==> src/rtl/m68k_bus_pkg.sv <==
// Shared definitions for the 68000-style bus initiator: state encoding,
// byte-lane indices and the default bus-timeout length.
package m68k_bus_pkg;

    typedef enum logic [2:0] {
        S_IDLE    = 3'd0,
        S_ADDR    = 3'd1,
        S_STRB    = 3'd2,
        S_WAIT    = 3'd3,
        S_LATCH   = 3'd4,
        S_RELEASE = 3'd5,
        S_RECOVER = 3'd6,
        S_REJECT  = 3'd7
    } state_e;

    localparam int BE_UPPER               = 1;
    localparam int BE_LOWER               = 0;
    localparam int DEFAULT_TIMEOUT_CYCLES = 64;

    // Active-low {UDS, LDS} strobe pattern for a pair of byte enables.
    function automatic logic [1:0] ds_n(input logic [1:0] be);
        return {~be[BE_UPPER], ~be[BE_LOWER]};
    endfunction

endpackage

==> src/rtl/sync2.sv <==
// Two-flop synchroniser for an active-low asynchronous input; resets to the
// inactive (high) level so nothing downstream sees a spurious assertion.
module sync2 (
    input  logic clk_i,
    input  logic rst_i,
    input  logic d_i,
    output logic q_o
);

    logic meta_q;
    logic sync_q;

    always_ff @(posedge clk_i) begin
        if (rst_i) begin
            meta_q <= 1'b1;
            sync_q <= 1'b1;
        end else begin
            meta_q <= d_i;
            sync_q <= meta_q;
        end
    end

    assign q_o = sync_q;

endmodule

==> src/rtl/m68k_bus_initiator.sv <==
// Bus master running 68000-style AS/UDS/LDS/RW cycles terminated by DTACK,
// with timeout reporting in both the data phase and the DTACK-release phase.
module m68k_bus_initiator
    import m68k_bus_pkg::*;
#(
    parameter int TIMEOUT_CYCLES = DEFAULT_TIMEOUT_CYCLES
) (
    input  logic        CLK,
    input  logic        RST,
    input  logic        REQ,
    input  logic        REQ_RW,
    input  logic [22:0] REQ_ADDR,
    input  logic [1:0]  REQ_BE,
    input  logic [15:0] REQ_WDATA,
    output logic        READY,
    output logic        DONE,
    output logic        ERR,
    output logic [15:0] RDATA,
    output logic [22:0] ADDR_OUT,
    output logic        AS,
    output logic        UDS,
    output logic        LDS,
    output logic        RW,
    output logic [15:0] DATA_OUT,
    output logic        DATA_OE,
    input  logic [15:0] DATA_IN,
    input  logic        DTACK
);

    localparam int               CNT_W    = $clog2(TIMEOUT_CYCLES) + 1;
    localparam logic [CNT_W-1:0] CNT_LAST = CNT_W'(TIMEOUT_CYCLES - 1);

    state_e           state_q, state_d;
    logic [CNT_W-1:0] cnt_q, cnt_d;
    logic             err_q, err_d;
    logic             rd_q, rd_d;
    logic [1:0]       be_q, be_d;
    logic             as_q, as_d;
    logic             uds_q, uds_d;
    logic             lds_q, lds_d;
    logic             rw_q, rw_d;
    logic             oe_q, oe_d;
    logic [22:0]      addr_q, addr_d;
    logic [15:0]      wdata_q, wdata_d;
    logic [15:0]      rdata_q, rdata_d;
    logic             dtack_s;
    logic             ready;
    logic             done;
    logic             err_out;

    sync2 u_dtack_sync (
        .clk_i (CLK),
        .rst_i (RST),
        .d_i   (DTACK),
        .q_o   (dtack_s)
    );

    // Never start a cycle while the previous responder still holds DTACK low.
    assign ready = (state_q == S_IDLE) && dtack_s;

    always_comb begin
        state_d = state_q;
        cnt_d   = cnt_q;
        err_d   = err_q;
        rd_d    = rd_q;
        be_d    = be_q;
        as_d    = as_q;
        uds_d   = uds_q;
        lds_d   = lds_q;
        rw_d    = rw_q;
        oe_d    = oe_q;
        addr_d  = addr_q;
        wdata_d = wdata_q;
        rdata_d = rdata_q;
        done    = 1'b0;
        err_out = 1'b0;

        case (state_q)
            S_IDLE: begin
                if (REQ && ready) begin
                    rd_d  = REQ_RW;
                    be_d  = REQ_BE;
                    err_d = 1'b0;
                    cnt_d = '0;
                    if (REQ_BE == 2'b00) begin
                        state_d = S_REJECT;
                    end else begin
                        addr_d = REQ_ADDR;
                        rw_d   = REQ_RW;
                        if (!REQ_RW) begin
                            wdata_d = REQ_WDATA;
                            oe_d    = 1'b1;
                        end
                        state_d = S_ADDR;
                    end
                end
            end
            S_ADDR: begin
                as_d = 1'b0;
                if (rd_q) {uds_d, lds_d} = ds_n(be_q);
                state_d = S_STRB;
            end
            S_STRB: begin
                // Write strobes trail AS by a clock so DATA_OUT is settled first.
                if (!rd_q) {uds_d, lds_d} = ds_n(be_q);
                cnt_d   = '0;
                state_d = S_WAIT;
            end
            S_WAIT: begin
                cnt_d = cnt_q + 1'b1;
                if (!dtack_s) begin
                    state_d = S_LATCH;
                end else if (cnt_q == CNT_LAST) begin
                    err_d               = 1'b1;
                    {as_d, uds_d, lds_d} = 3'b111;
                    state_d             = S_RELEASE;
                end
            end
            S_LATCH: begin
                if (rd_q) rdata_d = DATA_IN;
                {as_d, uds_d, lds_d} = 3'b111;
                state_d              = S_RELEASE;
            end
            S_RELEASE: begin
                cnt_d   = '0;
                oe_d    = 1'b0;
                rw_d    = 1'b1;
                state_d = S_RECOVER;
            end
            S_RECOVER: begin
                cnt_d = cnt_q + 1'b1;
                if (dtack_s) begin
                    done    = 1'b1;
                    err_out = err_q;
                    state_d = S_IDLE;
                end else if (cnt_q == CNT_LAST) begin
                    done    = 1'b1;
                    err_out = 1'b1;
                    state_d = S_IDLE;
                end
            end
            S_REJECT: begin
                // One quiet clock after acceptance, then report the empty request.
                if (cnt_q == '0) begin
                    cnt_d = CNT_W'(1);
                end else begin
                    done    = 1'b1;
                    err_out = 1'b1;
                    state_d = S_IDLE;
                end
            end
            default: state_d = S_IDLE;
        endcase
    end

    always_ff @(posedge CLK) begin
        if (RST) begin
            state_q <= S_IDLE;
            cnt_q   <= '0;
            err_q   <= 1'b0;
            rd_q    <= 1'b1;
            be_q    <= 2'b00;
            as_q    <= 1'b1;
            uds_q   <= 1'b1;
            lds_q   <= 1'b1;
            rw_q    <= 1'b1;
            oe_q    <= 1'b0;
            addr_q  <= '0;
            wdata_q <= '0;
            rdata_q <= '0;
        end else begin
            state_q <= state_d;
            cnt_q   <= cnt_d;
            err_q   <= err_d;
            rd_q    <= rd_d;
            be_q    <= be_d;
            as_q    <= as_d;
            uds_q   <= uds_d;
            lds_q   <= lds_d;
            rw_q    <= rw_d;
            oe_q    <= oe_d;
            addr_q  <= addr_d;
            wdata_q <= wdata_d;
            rdata_q <= rdata_d;
        end
    end

    assign READY    = ready;
    assign DONE     = done;
    assign ERR      = err_out;
    assign RDATA    = rdata_q;
    assign ADDR_OUT = addr_q;
    assign AS       = as_q;
    assign UDS      = uds_q;
    assign LDS      = lds_q;
    assign RW       = rw_q;
    assign DATA_OUT = wdata_q;
    assign DATA_OE  = oe_q;

endmodule

==> config.mk <==
export PLATFORM = asap7
export DESIGN_NAME = m68k_bus_initiator
export DESIGN_NICKNAME = d
export VERILOG_FILES = /design/src/rtl/m68k_bus_pkg.sv /design/src/rtl/sync2.sv /design/src/rtl/m68k_bus_initiator.sv
export SDC_FILE = /design/constraint.sdc
export NUM_CORES = 1
export LEC_CHECK = 0
export BUFFER_PORTS_ARGS = -buffer_cell BUFx2_ASAP7_75t_R
export CAP_MARGIN = 20
export CORE_ASPECT_RATIO = 0.7
export CORE_UTILIZATION = 57
export CORNER = WC
export CTS_BUF_LIST = BUFx16f_ASAP7_75t_R
export CTS_CLUSTER_SIZE = 25
export DETAILED_ROUTE_END_ITERATION = 16
export PLACE_DENSITY = 0.87
export RECOVER_POWER = 50
export SYNTH_ARGS = -nofsm -noshare
export SYNTH_HDL_FRONTEND = slang
export SYNTH_HIERARCHICAL = 1
export SYNTH_MINIMUM_KEEP_SIZE = 0
export SYNTH_SLANG_ARGS = --single-unit
==> constraint.sdc <==
# times in ps, capacitances in fF
create_clock -name CLK -period 915 [get_ports CLK]
set_clock_uncertainty 15 [all_clocks]
set_input_delay 91.5 -clock CLK [delete_from_list [all_inputs] [get_ports CLK]]
set_output_delay 91.5 -clock CLK [all_outputs]
set_load 1 [all_outputs]
==> results.toml, run 1 <==
[status]
status = "completed"

[floorplanning]
core_um2 = 95.8
rows = 30
die_h_um = 10.3
dieArea_um2 = 143
ios = 125
start_util_pct = 58.7
dieWidth_um = 13.9

[clocking]
clk_pin_slew_worst_paths_ps = 16
cts_setup_buffers = 0
post_cts_resized = 0
clock_path_buffers = 2
clk_latency_ps = 64
cts_tree = "done"
cts_buffers = 9
cts.htree.levels = 3
ctsHoldBuffers = 0
root_buffer = "BUFx16f"
cts_sinks = 76

[synth]
synthTopCellsByArea = "DFFHQNx1 39%, OA211x2 12%, BUFx2 8.8%, NAND2x1 6.7%, INVx1 6.1%"
ys_types = 32
syn-cell-area_um2 = 56.3
synth.largest_area_cell = "DFFHQNx1"
postSynthCellCount = 466
ys_warn_count = 33
synth.net_count = 528
synth_top_area_share_pct = 39.4
ys_ff_latch = 76
syn_avg_cell_area_um2 = 0.121
seq_area_frac_synth_pct = 39.4

[drt]
firstDrtPassIters = 4
vias = 3952
detail_route.wl_per_cell_um = 1.88
ant_nets = 0
wl_um = 1090
drc = 0
drtIter0Drc = 101
via_per_inst = 6.85

[sta]
layout_setup_ws_ps = 282
fin_hold_ws_ps = 60.0
fmax_mhz = 1580
slew_violations = 0
fin_setup_tns_ps = 0
worst_slew_pin_slew_ps = 204
setup_viol = 0
final_hold_viol_count = 0
finalCriticalPeriod_ps = 633
post-route-period-util_pct = 69.2
relSlewSlack_pct = 36.1
rsz0062_at_grt = "false"

[hold_path]
hold_class = "reg -> reg"

[setup_path]
cp.arrival_ps = 660
cp-end-kind = "flip-flop"
crit_fanout = 33
path_class = "reg -> reg"
cp-start-kind = "flip-flop"
cp.required_ps = 942

[layout]
nNetsFinal = 574
fin_util_pct = 65.8
design_area_um2 = 63.0
n_antenna_cell = 0
syn_to_final_growth_pct = 12.0
layout-drive-gt1-share_pct = 43.7
instances_no_fill = 577

[placed_design]
place_congestion = 0.583
post-place-ws_ps = 290
place_area_um2 = 59.1
portBuffers = 124
place_inst = 561
dpl.hpwl_um = 797

[global_routing]
grt.total_usage_pct = 9.02
grt_max_degree = 38
overflow = 0
grt_pass1_wl_um = 1690
first_global_vias = 3715

[power_and_ir_drop]
total_power_mw = 0.337
p_leak_nw = 833
peakVddDrop_mv = 1.76
powerDensity_nw_per_um2 = 5340

[job]
cap_violations = 0
[path summary, 6_finish.rpt]
path / start / end / slack, ps / cells after the start
setup reg to reg: state_q[2]$_SDFFE_PP0P_ / DATA_OUT[14]$_SDFFE_PP0P_ / 282 / 5
setup / recovery: state_q[2]$_SDFFE_PP0P_ / DATA_OUT[14]$_SDFFE_PP0P_ / 282 / 5
hold / removal: u_dtack_sync/meta_q$_SDFF_PP1_ / u_dtack_sync/q_o$_SDFF_PP1_ / 60 / 1
hold reg to reg: u_dtack_sync/meta_q$_SDFF_PP1_ / u_dtack_sync/q_o$_SDFF_PP1_ / 60 / 1
[registers in the layout (all words and copies together) (netlist names)]
signal	count
cnt_q	7
DATA_OE	1
u_dtack_sync/meta_q	1
state_q	3
rd_q	1
RW	1
u_dtack_sync/q_o	1
DATA_OUT	16
be_q	2
AS	1
RDATA	16
LDS	1
UDS	1
ADDR_OUT	23
err_q	1
[cells in the final DEF, fill, tap and decap left out, types with 2 or more instances in the layout]
cell type,synthesis,final
AND2x2,2,2
AND3x1,11,11
AND4x1,7,7
AND5x1,2,2
AO21x1,38,38
AO221x1,2,2
AO22x1,2,2
AO32x1,4,4
AOI211x1,2,2
AOI21x1,2,2
BUFx16f,0,10
BUFx2,68,126
DFFHQNx1,76,76
INVx1,79,79
INVx2,1,2
INVx3,0,2
NAND2x1,43,43
NAND2x2,2,2
NOR2x1,4,4
OA211x2,60,60
OA21x2,5,5
OAI21x1,3,3
OAI22x1,2,2
OR2x2,11,11
OR3x1,9,9
OR4x1,3,3
[synth_stat cells]
| master | instances |
|---|---|
| OR2x6 | 1 |
| AND3x1 | 11 |
| AND5x1 | 2 |
| BUFx2 | 68 |
| OA211x2 | 60 |
| INVx2 | 1 |
| AO221x1 | 2 |
| AO22x1 | 2 |
| OR3x1 | 9 |
| OAI22x1 | 2 |
| OR4x1 | 3 |
| MAJx2 | 1 |
| AOI211x1 | 2 |
| BUFx6f | 13 |
| OA21x2 | 5 |
| DFFHQNx1 | 76 |
| NAND2x2 | 2 |
| INVx1 | 79 |
| BUFx3 | 8 |
| AND4x1 | 7 |
| OR2x2 | 11 |
| NAND2x1 | 43 |
| AND2x2 | 2 |
| OAI21x1 | 3 |
| NOR2x1 | 4 |
| BUFx12f | 2 |
| OR5x1 | 1 |
| AND5x2 | 1 |
| AO21x1 | 38 |
| AO32x1 | 4 |
| AOI21x1 | 2 |
| NOR3x1 | 1 |
[area by class of cell]
cell class,count,area [um2]
Fill cell,449,32.8
Timing Repair Buffer,126,9.19
Sequential cell,76,22.2
Clock buffer,10,3.21
Inverter,80,3.51
Clock inverter,6,0.744
Multi-Input combinational cell,219,22.4
Tap cell,60,1.75
[logic make-up after synthesis]
logic type	Yosys count	synth area share, %
buffers and inverters	171	20.6
AOI/OAI and AO/OA	120	23.3
and+or+nand+nor	98	16.5
DFF	76	39.4
adders and majority gates	1	0.233
[metal layers]
metal  wire length [um]  vias to the layer above  track usage [%]
M1                    -                     1574                -
M2                  428                     2010             21.2
M5                   59                        0             3.96
M7                    0                        -                0
M6                    0                        0                0
M4                  147                       69             4.10
M3                  450                      299             15.3
[report_power, final]
part	leakage [nW]	internal (mW)	total (mW)	switching, mW
Clock	79.3	0.0613	0.0965	0.0351
Sequential	206	0.109	0.124	0.0148
Combinational	547	0.0626	0.116	0.0528
[critical path: stages, from the launching register on]
cell      delay, ps
DFFHQNx1        155
AND5x2          147
NAND2x2          75
OR2x2           122
NAND2x1          40
OA211x2          47
(Power assumes the default switching activity.)
==> run 2: changes to the inputs <==
CORE_UTILIZATION = 53   (was 57)
PLACE_DENSITY = 0.81   (was 0.87)
clock period = 660 ps   (was 915 ps; I/O delays follow)
==> results.toml, run 2 (synthesis results as in run 1) <==
[status]
status = "completed"

[clocking]
root_buffer = "BUFx16f"
clk_latency_ps = 65
clock_path_buffers = 2
cts.htree.levels = 3
ctsHoldBuffers = 0
cts_sinks = 76
cts_buffers = 9
cts_setup_buffers = 0
clk_pin_slew_worst_paths_ps = 16
cts_tree = "done"
post_cts_resized = 0

[global_routing]
grt_pass1_wl_um = 1750
grt.total_usage_pct = 8.81
overflow = 0
first_global_vias = 3687
grt_max_degree = 60

[floorplanning]
dieWidth_um = 14.3
die_h_um = 10.6
core_um2 = 103
rows = 31
dieArea_um2 = 152
ios = 125
start_util_pct = 54.8

[setup_path]
crit_chain = "AND5x2 > NAND2x2 > OR2x2 > NAND2x1 > OA211x2"
cp-start-kind = "flip-flop"
slowest_delay_ps = 139
worst_path_max_delay_cell = "DFFHQNx1"
cp.arrival_ps = 586
path_class = "reg -> reg"
crit_family = "simple AND/OR/NAND/NOR gates"
reg2reg_to = "DATA_OUT[10]$_SDFFE_PP0P_"
cp.required_ps = 698
cp-end-kind = "flip-flop"
path_buf_inv = 0
reg2regPathDepth = 5
reg2reg_setup_slack_ps = 113
crit_fanout = 33
r2r-start = "state_q[1]$_SDFFE_PP0P_"

[drt]
ant_nets = 0
firstDrtPassIters = 3
drc = 0
via_per_inst = 6.81
wl_um = 1080
routed-wl-m3_um = 461
wl_m4_um = 127
routedLengthm2_um = 439
vias = 3951
drtIter0Drc = 73
detail_route.wl_per_cell_um = 1.87

[sta]
post-route-period-util_pct = 83.0
fin_setup_tns_ps = 0
worst_slew_pin_slew_ps = 273
slew_violations = 0
finalCriticalPeriod_ps = 547
relSlewSlack_pct = 14.7
final_hold_viol_count = 0
rsz0062_at_grt = "false"
fmax_mhz = 1830
setup_viol = 0
fin_hold_ws_ps = 37.1

[hold_path]
worstHoldEndpoint = "RDATA[7]$_SDFFE_PP0P_"
hp-start = "DATA_IN[7]"
hold_class = "in -> reg"
hold_path_depth = 2

[power_and_ir_drop]
p_leak_nw = 831
power.switching_mw = 0.139
switching_share_pct = 30.1
powerDensity_nw_per_um2 = 7360
peakVddDrop_mv = 2.26
clkPwrFrac_pct = 27.8
total_power_mw = 0.462
combPwrFrac_pct = 35.5
p_seq_share_pct = 36.7
internal_power_mw = 0.322

[layout]
layout_common_cells = "128 x BUFx2, 80 x INVx1, 76 x DFFHQNx1"
largest_register_ffs = 23
layout-drive-gt1-share_pct = 43.6
nNetsFinal = 576
final_common_cell = "BUFx2"
syn_to_final_growth_pct = 11.6
fillers = 541
n_antenna_cell = 0

[placed_design]
portBuffers = 124
dpl.hpwl_um = 776
place_congestion = 0.586

[job]
cap_violations = 0
## run 2: changes by cell type in the layout (fill, tap and decap cells not counted), sizes merged
cell     before  now
BUF         136  138
CKINVDC       1    0
## run 2: layout make-up
class | instances | area [um2] | share of cell area (%)
Tap cell | 62 | 1.81 | 2.88
Sequential cell | 76 | 22.2 | 35.3
Clock inverter | 5 | 0.335 | 0.534
Clock buffer | 10 | 3.21 | 5.11
Timing Repair Buffer | 128 | 9.33 | 14.9
Inverter | 80 | 3.51 | 5.60
Multi-Input combinational cell | 219 | 22.4 | 35.7
## run 2: worst max-delay path by stage
stage / depth (start not counted) / slack [ps] / to / from
4_1_cts: 5 / 126 / DATA_OUT[15]$_SDFFE_PP0P_ / state_q[1]$_SDFFE_PP0P_
5_1_grt: 5 / 96 / DATA_OUT[11]$_SDFFE_PP0P_ / state_q[1]$_SDFFE_PP0P_
3_5_place_dp: 4 / 127 / DATA_OUT[10]$_SDFFE_PP0P_ / state_q[1]$_SDFFE_PP0P_
3_3_place_gp: 5 / 134 / DATA_OUT[9]$_SDFFE_PP0P_ / REQ_BE[0]
2_1_floorplan: 10 / 215 / DATA_OUT[10]$_SDFFE_PP0P_ / u_dtack_sync/q_o$_SDFF_PP1_
6_report: 5 / 113 / DATA_OUT[10]$_SDFFE_PP0P_ / state_q[1]$_SDFFE_PP0P_
## run 2: power groups by stage
stage	Clock (mW)	Sequential (mW)	Combinational [mW]
2_1_floorplan	0	0.166	0.158
4_1_cts	0.129	0.169	0.165
3_5_place_dp	0	0.172	0.164
3_3_place_gp	0	0.172	0.161
5_1_grt	0.132	0.171	0.173
6_report	0.129	0.169	0.164
## run 2: layer usage
metal | global-route usage (%) | vias up | part of all wire, %
M7 | 0 | - | 0
M6 | 0 | 0 | 0
M5 | 3.63 | 0 | 4.9
M4 | 3.98 | 70 | 12
M3 | 15.1 | 282 | 43
M2 | 20.7 | 2022 | 41
M1 | - | 1577 | -
## run 2: through the flow
stage | setup WS (ps) | util (%) | area [um2] | instances
5_1_grt | 95.5 | 61.2 | 62.8 | 580
2_1_floorplan | 215 | - | 56.2 | 466
3_5_place_dp | 127 | 57.8 | 59.3 | 565
3_3_place_gp | 134 | 57.8 | 59.3 | 565
4_1_cts | 126 | 61.3 | 62.9 | 580
6_report | 113 | 61.2 | 62.8 | 580
==> run 3: changes to the inputs <==
CORE_UTILIZATION = 48   (was 53)
PLACE_DENSITY = 0.78   (was 0.81)
clock period = 490 ps   (was 660 ps; I/O delays follow)
==> results.toml, run 3 (synthesis results as in run 1) <==
[status]
status = "completed"

[power_and_ir_drop]
combPwrFrac_pct = 36.5
p_seq_share_pct = 36.6
total_power_mw = 0.616
switching_share_pct = 30.7
internal_power_mw = 0.426
clkPwrFrac_pct = 26.9
powerDensity_nw_per_um2 = 9730
p_leak_nw = 834
peakVddDrop_mv = 3.13
power.switching_mw = 0.189

[setup_path]
path_class = "reg -> out"
crit_family = "simple AND/OR/NAND/NOR gates"
path_buf_inv = 1
reg2reg_to = "DATA_OUT[7]$_SDFFE_PP0P_"
slowest_delay_ps = 117
cp-end-kind = "primary output"
cp.required_ps = 426
cp-start-kind = "flip-flop"
reg2regPathDepth = 5
cp.arrival_ps = 405
reg2reg_setup_slack_ps = 29
crit_chain = "NOR3x1 > AND4x1 > OA211x2 > OR2x2 > BUFx2"
worst_path_max_delay_cell = "DFFHQNx1"
crit_fanout = 8
r2r-start = "state_q[0]$_SDFFE_PP0P_"

[drt]
routed-wl-m3_um = 471
detail_route.wl_per_cell_um = 1.89
firstDrtPassIters = 4
ant_nets = 0
wl_um = 1120
routedLengthm2_um = 434
via_per_inst = 6.87
vias = 4054
drc = 0
drtIter0Drc = 143
wl_m4_um = 144

[sta]
layout_setup_ws_ps = 21.0
fmax_mhz = 2130
final_hold_viol_count = 0
rsz0062_at_grt = "false"
post-route-period-util_pct = 95.7
fin_setup_tns_ps = 0
finalCriticalPeriod_ps = 469
setup_viol = 0
relSlewSlack_pct = 35.7
slew_violations = 0
worst_slew_pin_slew_ps = 206

[clocking]
clk_pin_slew_worst_paths_ps = 16
cts_tree = "done"
clk_latency_ps = 65
root_buffer = "BUFx16f"
cts_buffers = 9
cts.htree.levels = 3
cts_setup_buffers = 0
ctsHoldBuffers = 0
clock_path_buffers = 2
post_cts_resized = 0
cts_sinks = 76

[floorplanning]
start_util_pct = 48.9
die_h_um = 11.1
dieArea_um2 = 165
ios = 125
core_um2 = 115
dieWidth_um = 14.9
rows = 33

[global_routing]
overflow = 0
first_global_vias = 3877
grt_pass1_wl_um = 1780
grt_max_degree = 39
grt.total_usage_pct = 8.19

[placed_design]
dpl.hpwl_um = 817
post-place-ws_ps = 41.6
place_congestion = 0.606
portBuffers = 124
place_area_um2 = 59.9

[job]
cap_violations = 0

[hold_path]
hp-start = "DATA_IN[13]"
hold_path_depth = 2
worstHoldEndpoint = "RDATA[13]$_SDFFE_PP0P_"
hold_class = "in -> reg"

[layout]
layout_common_cells = "132 x BUFx2, 79 x INVx1, 76 x DFFHQNx1"
largest_register_ffs = 23
design_area_um2 = 63.3
final_common_cell = "BUFx2"
n_antenna_cell = 0
layout-drive-gt1-share_pct = 44.3
nNetsFinal = 582
syn_to_final_growth_pct = 12.5
==> run 3: changes by cell type in the layout (fill, tap and decap cells not counted), sizes merged <==
cell and change:
BUF +5, CKINVDC +1
==> run 3: cell type report <==
type | instances | area (um2)
clock buffer | 9 | 2.89
clock inverter | 6 | 0.700
fill | 592 | 51.7
inverter | 80 | 3.51
multi-input combinational | 219 | 22.3
sequential | 76 | 22.2
tap | 66 | 1.92
timing repair buffer | 134 | 9.83
==> run 3: worst max-delay path by stage <==
stage	slack, ps	startpoint	to	depth (start not counted)
finish	21	cnt_q[0]$_SDFFE_PP0P_	DONE	5
global placement	55	state_q[0]$_SDFFE_PP0P_	RDATA[2]$_SDFFE_PP0P_	5
global route	5	cnt_q[0]$_SDFFE_PP0P_	DONE	5
detailed placement	42	state_q[0]$_SDFFE_PP0P_	cnt_q[6]$_SDFFE_PP0P_	5
floorplan	45	u_dtack_sync/q_o$_SDFF_PP1_	DATA_OUT[10]$_SDFFE_PP0P_	10
CTS	23	cnt_q[0]$_SDFFE_PP0P_	DONE	5
==> run 3: per-stage QoR <==
step / hold WS [ps] / util [%] / std cells
after floorplan: 34.0 / - / 466
after global placement: 59.0 / 52.1 / 575
after detailed placement: 59.9 / 52.1 / 575
after CTS: 9.84 / 55.2 / 590
after global routing: 16.3 / 55.0 / 590
final: 19.0 / 55.0 / 590
==> run 3: metal layers <==
layer,track usage (%),vias up,part of all wire [%]
M1,-,1589,-
M7,0,-,0
M3,14.3,336,42
M5,3.37,0,5.7
M4,3.78,70,13
M6,0,0,0
M2,18.9,2059,39
==> run 3: power groups by stage <==
stage,clock (mW),combinational (mW),sequential (mW)
2_1_floorplan,0,0.213,0.223
3_3_place_gp,0,0.222,0.229
3_5_place_dp,0,0.225,0.229
4_1_cts,0.167,0.226,0.226
5_1_grt,0.172,0.238,0.227
6_report,0.166,0.225,0.225
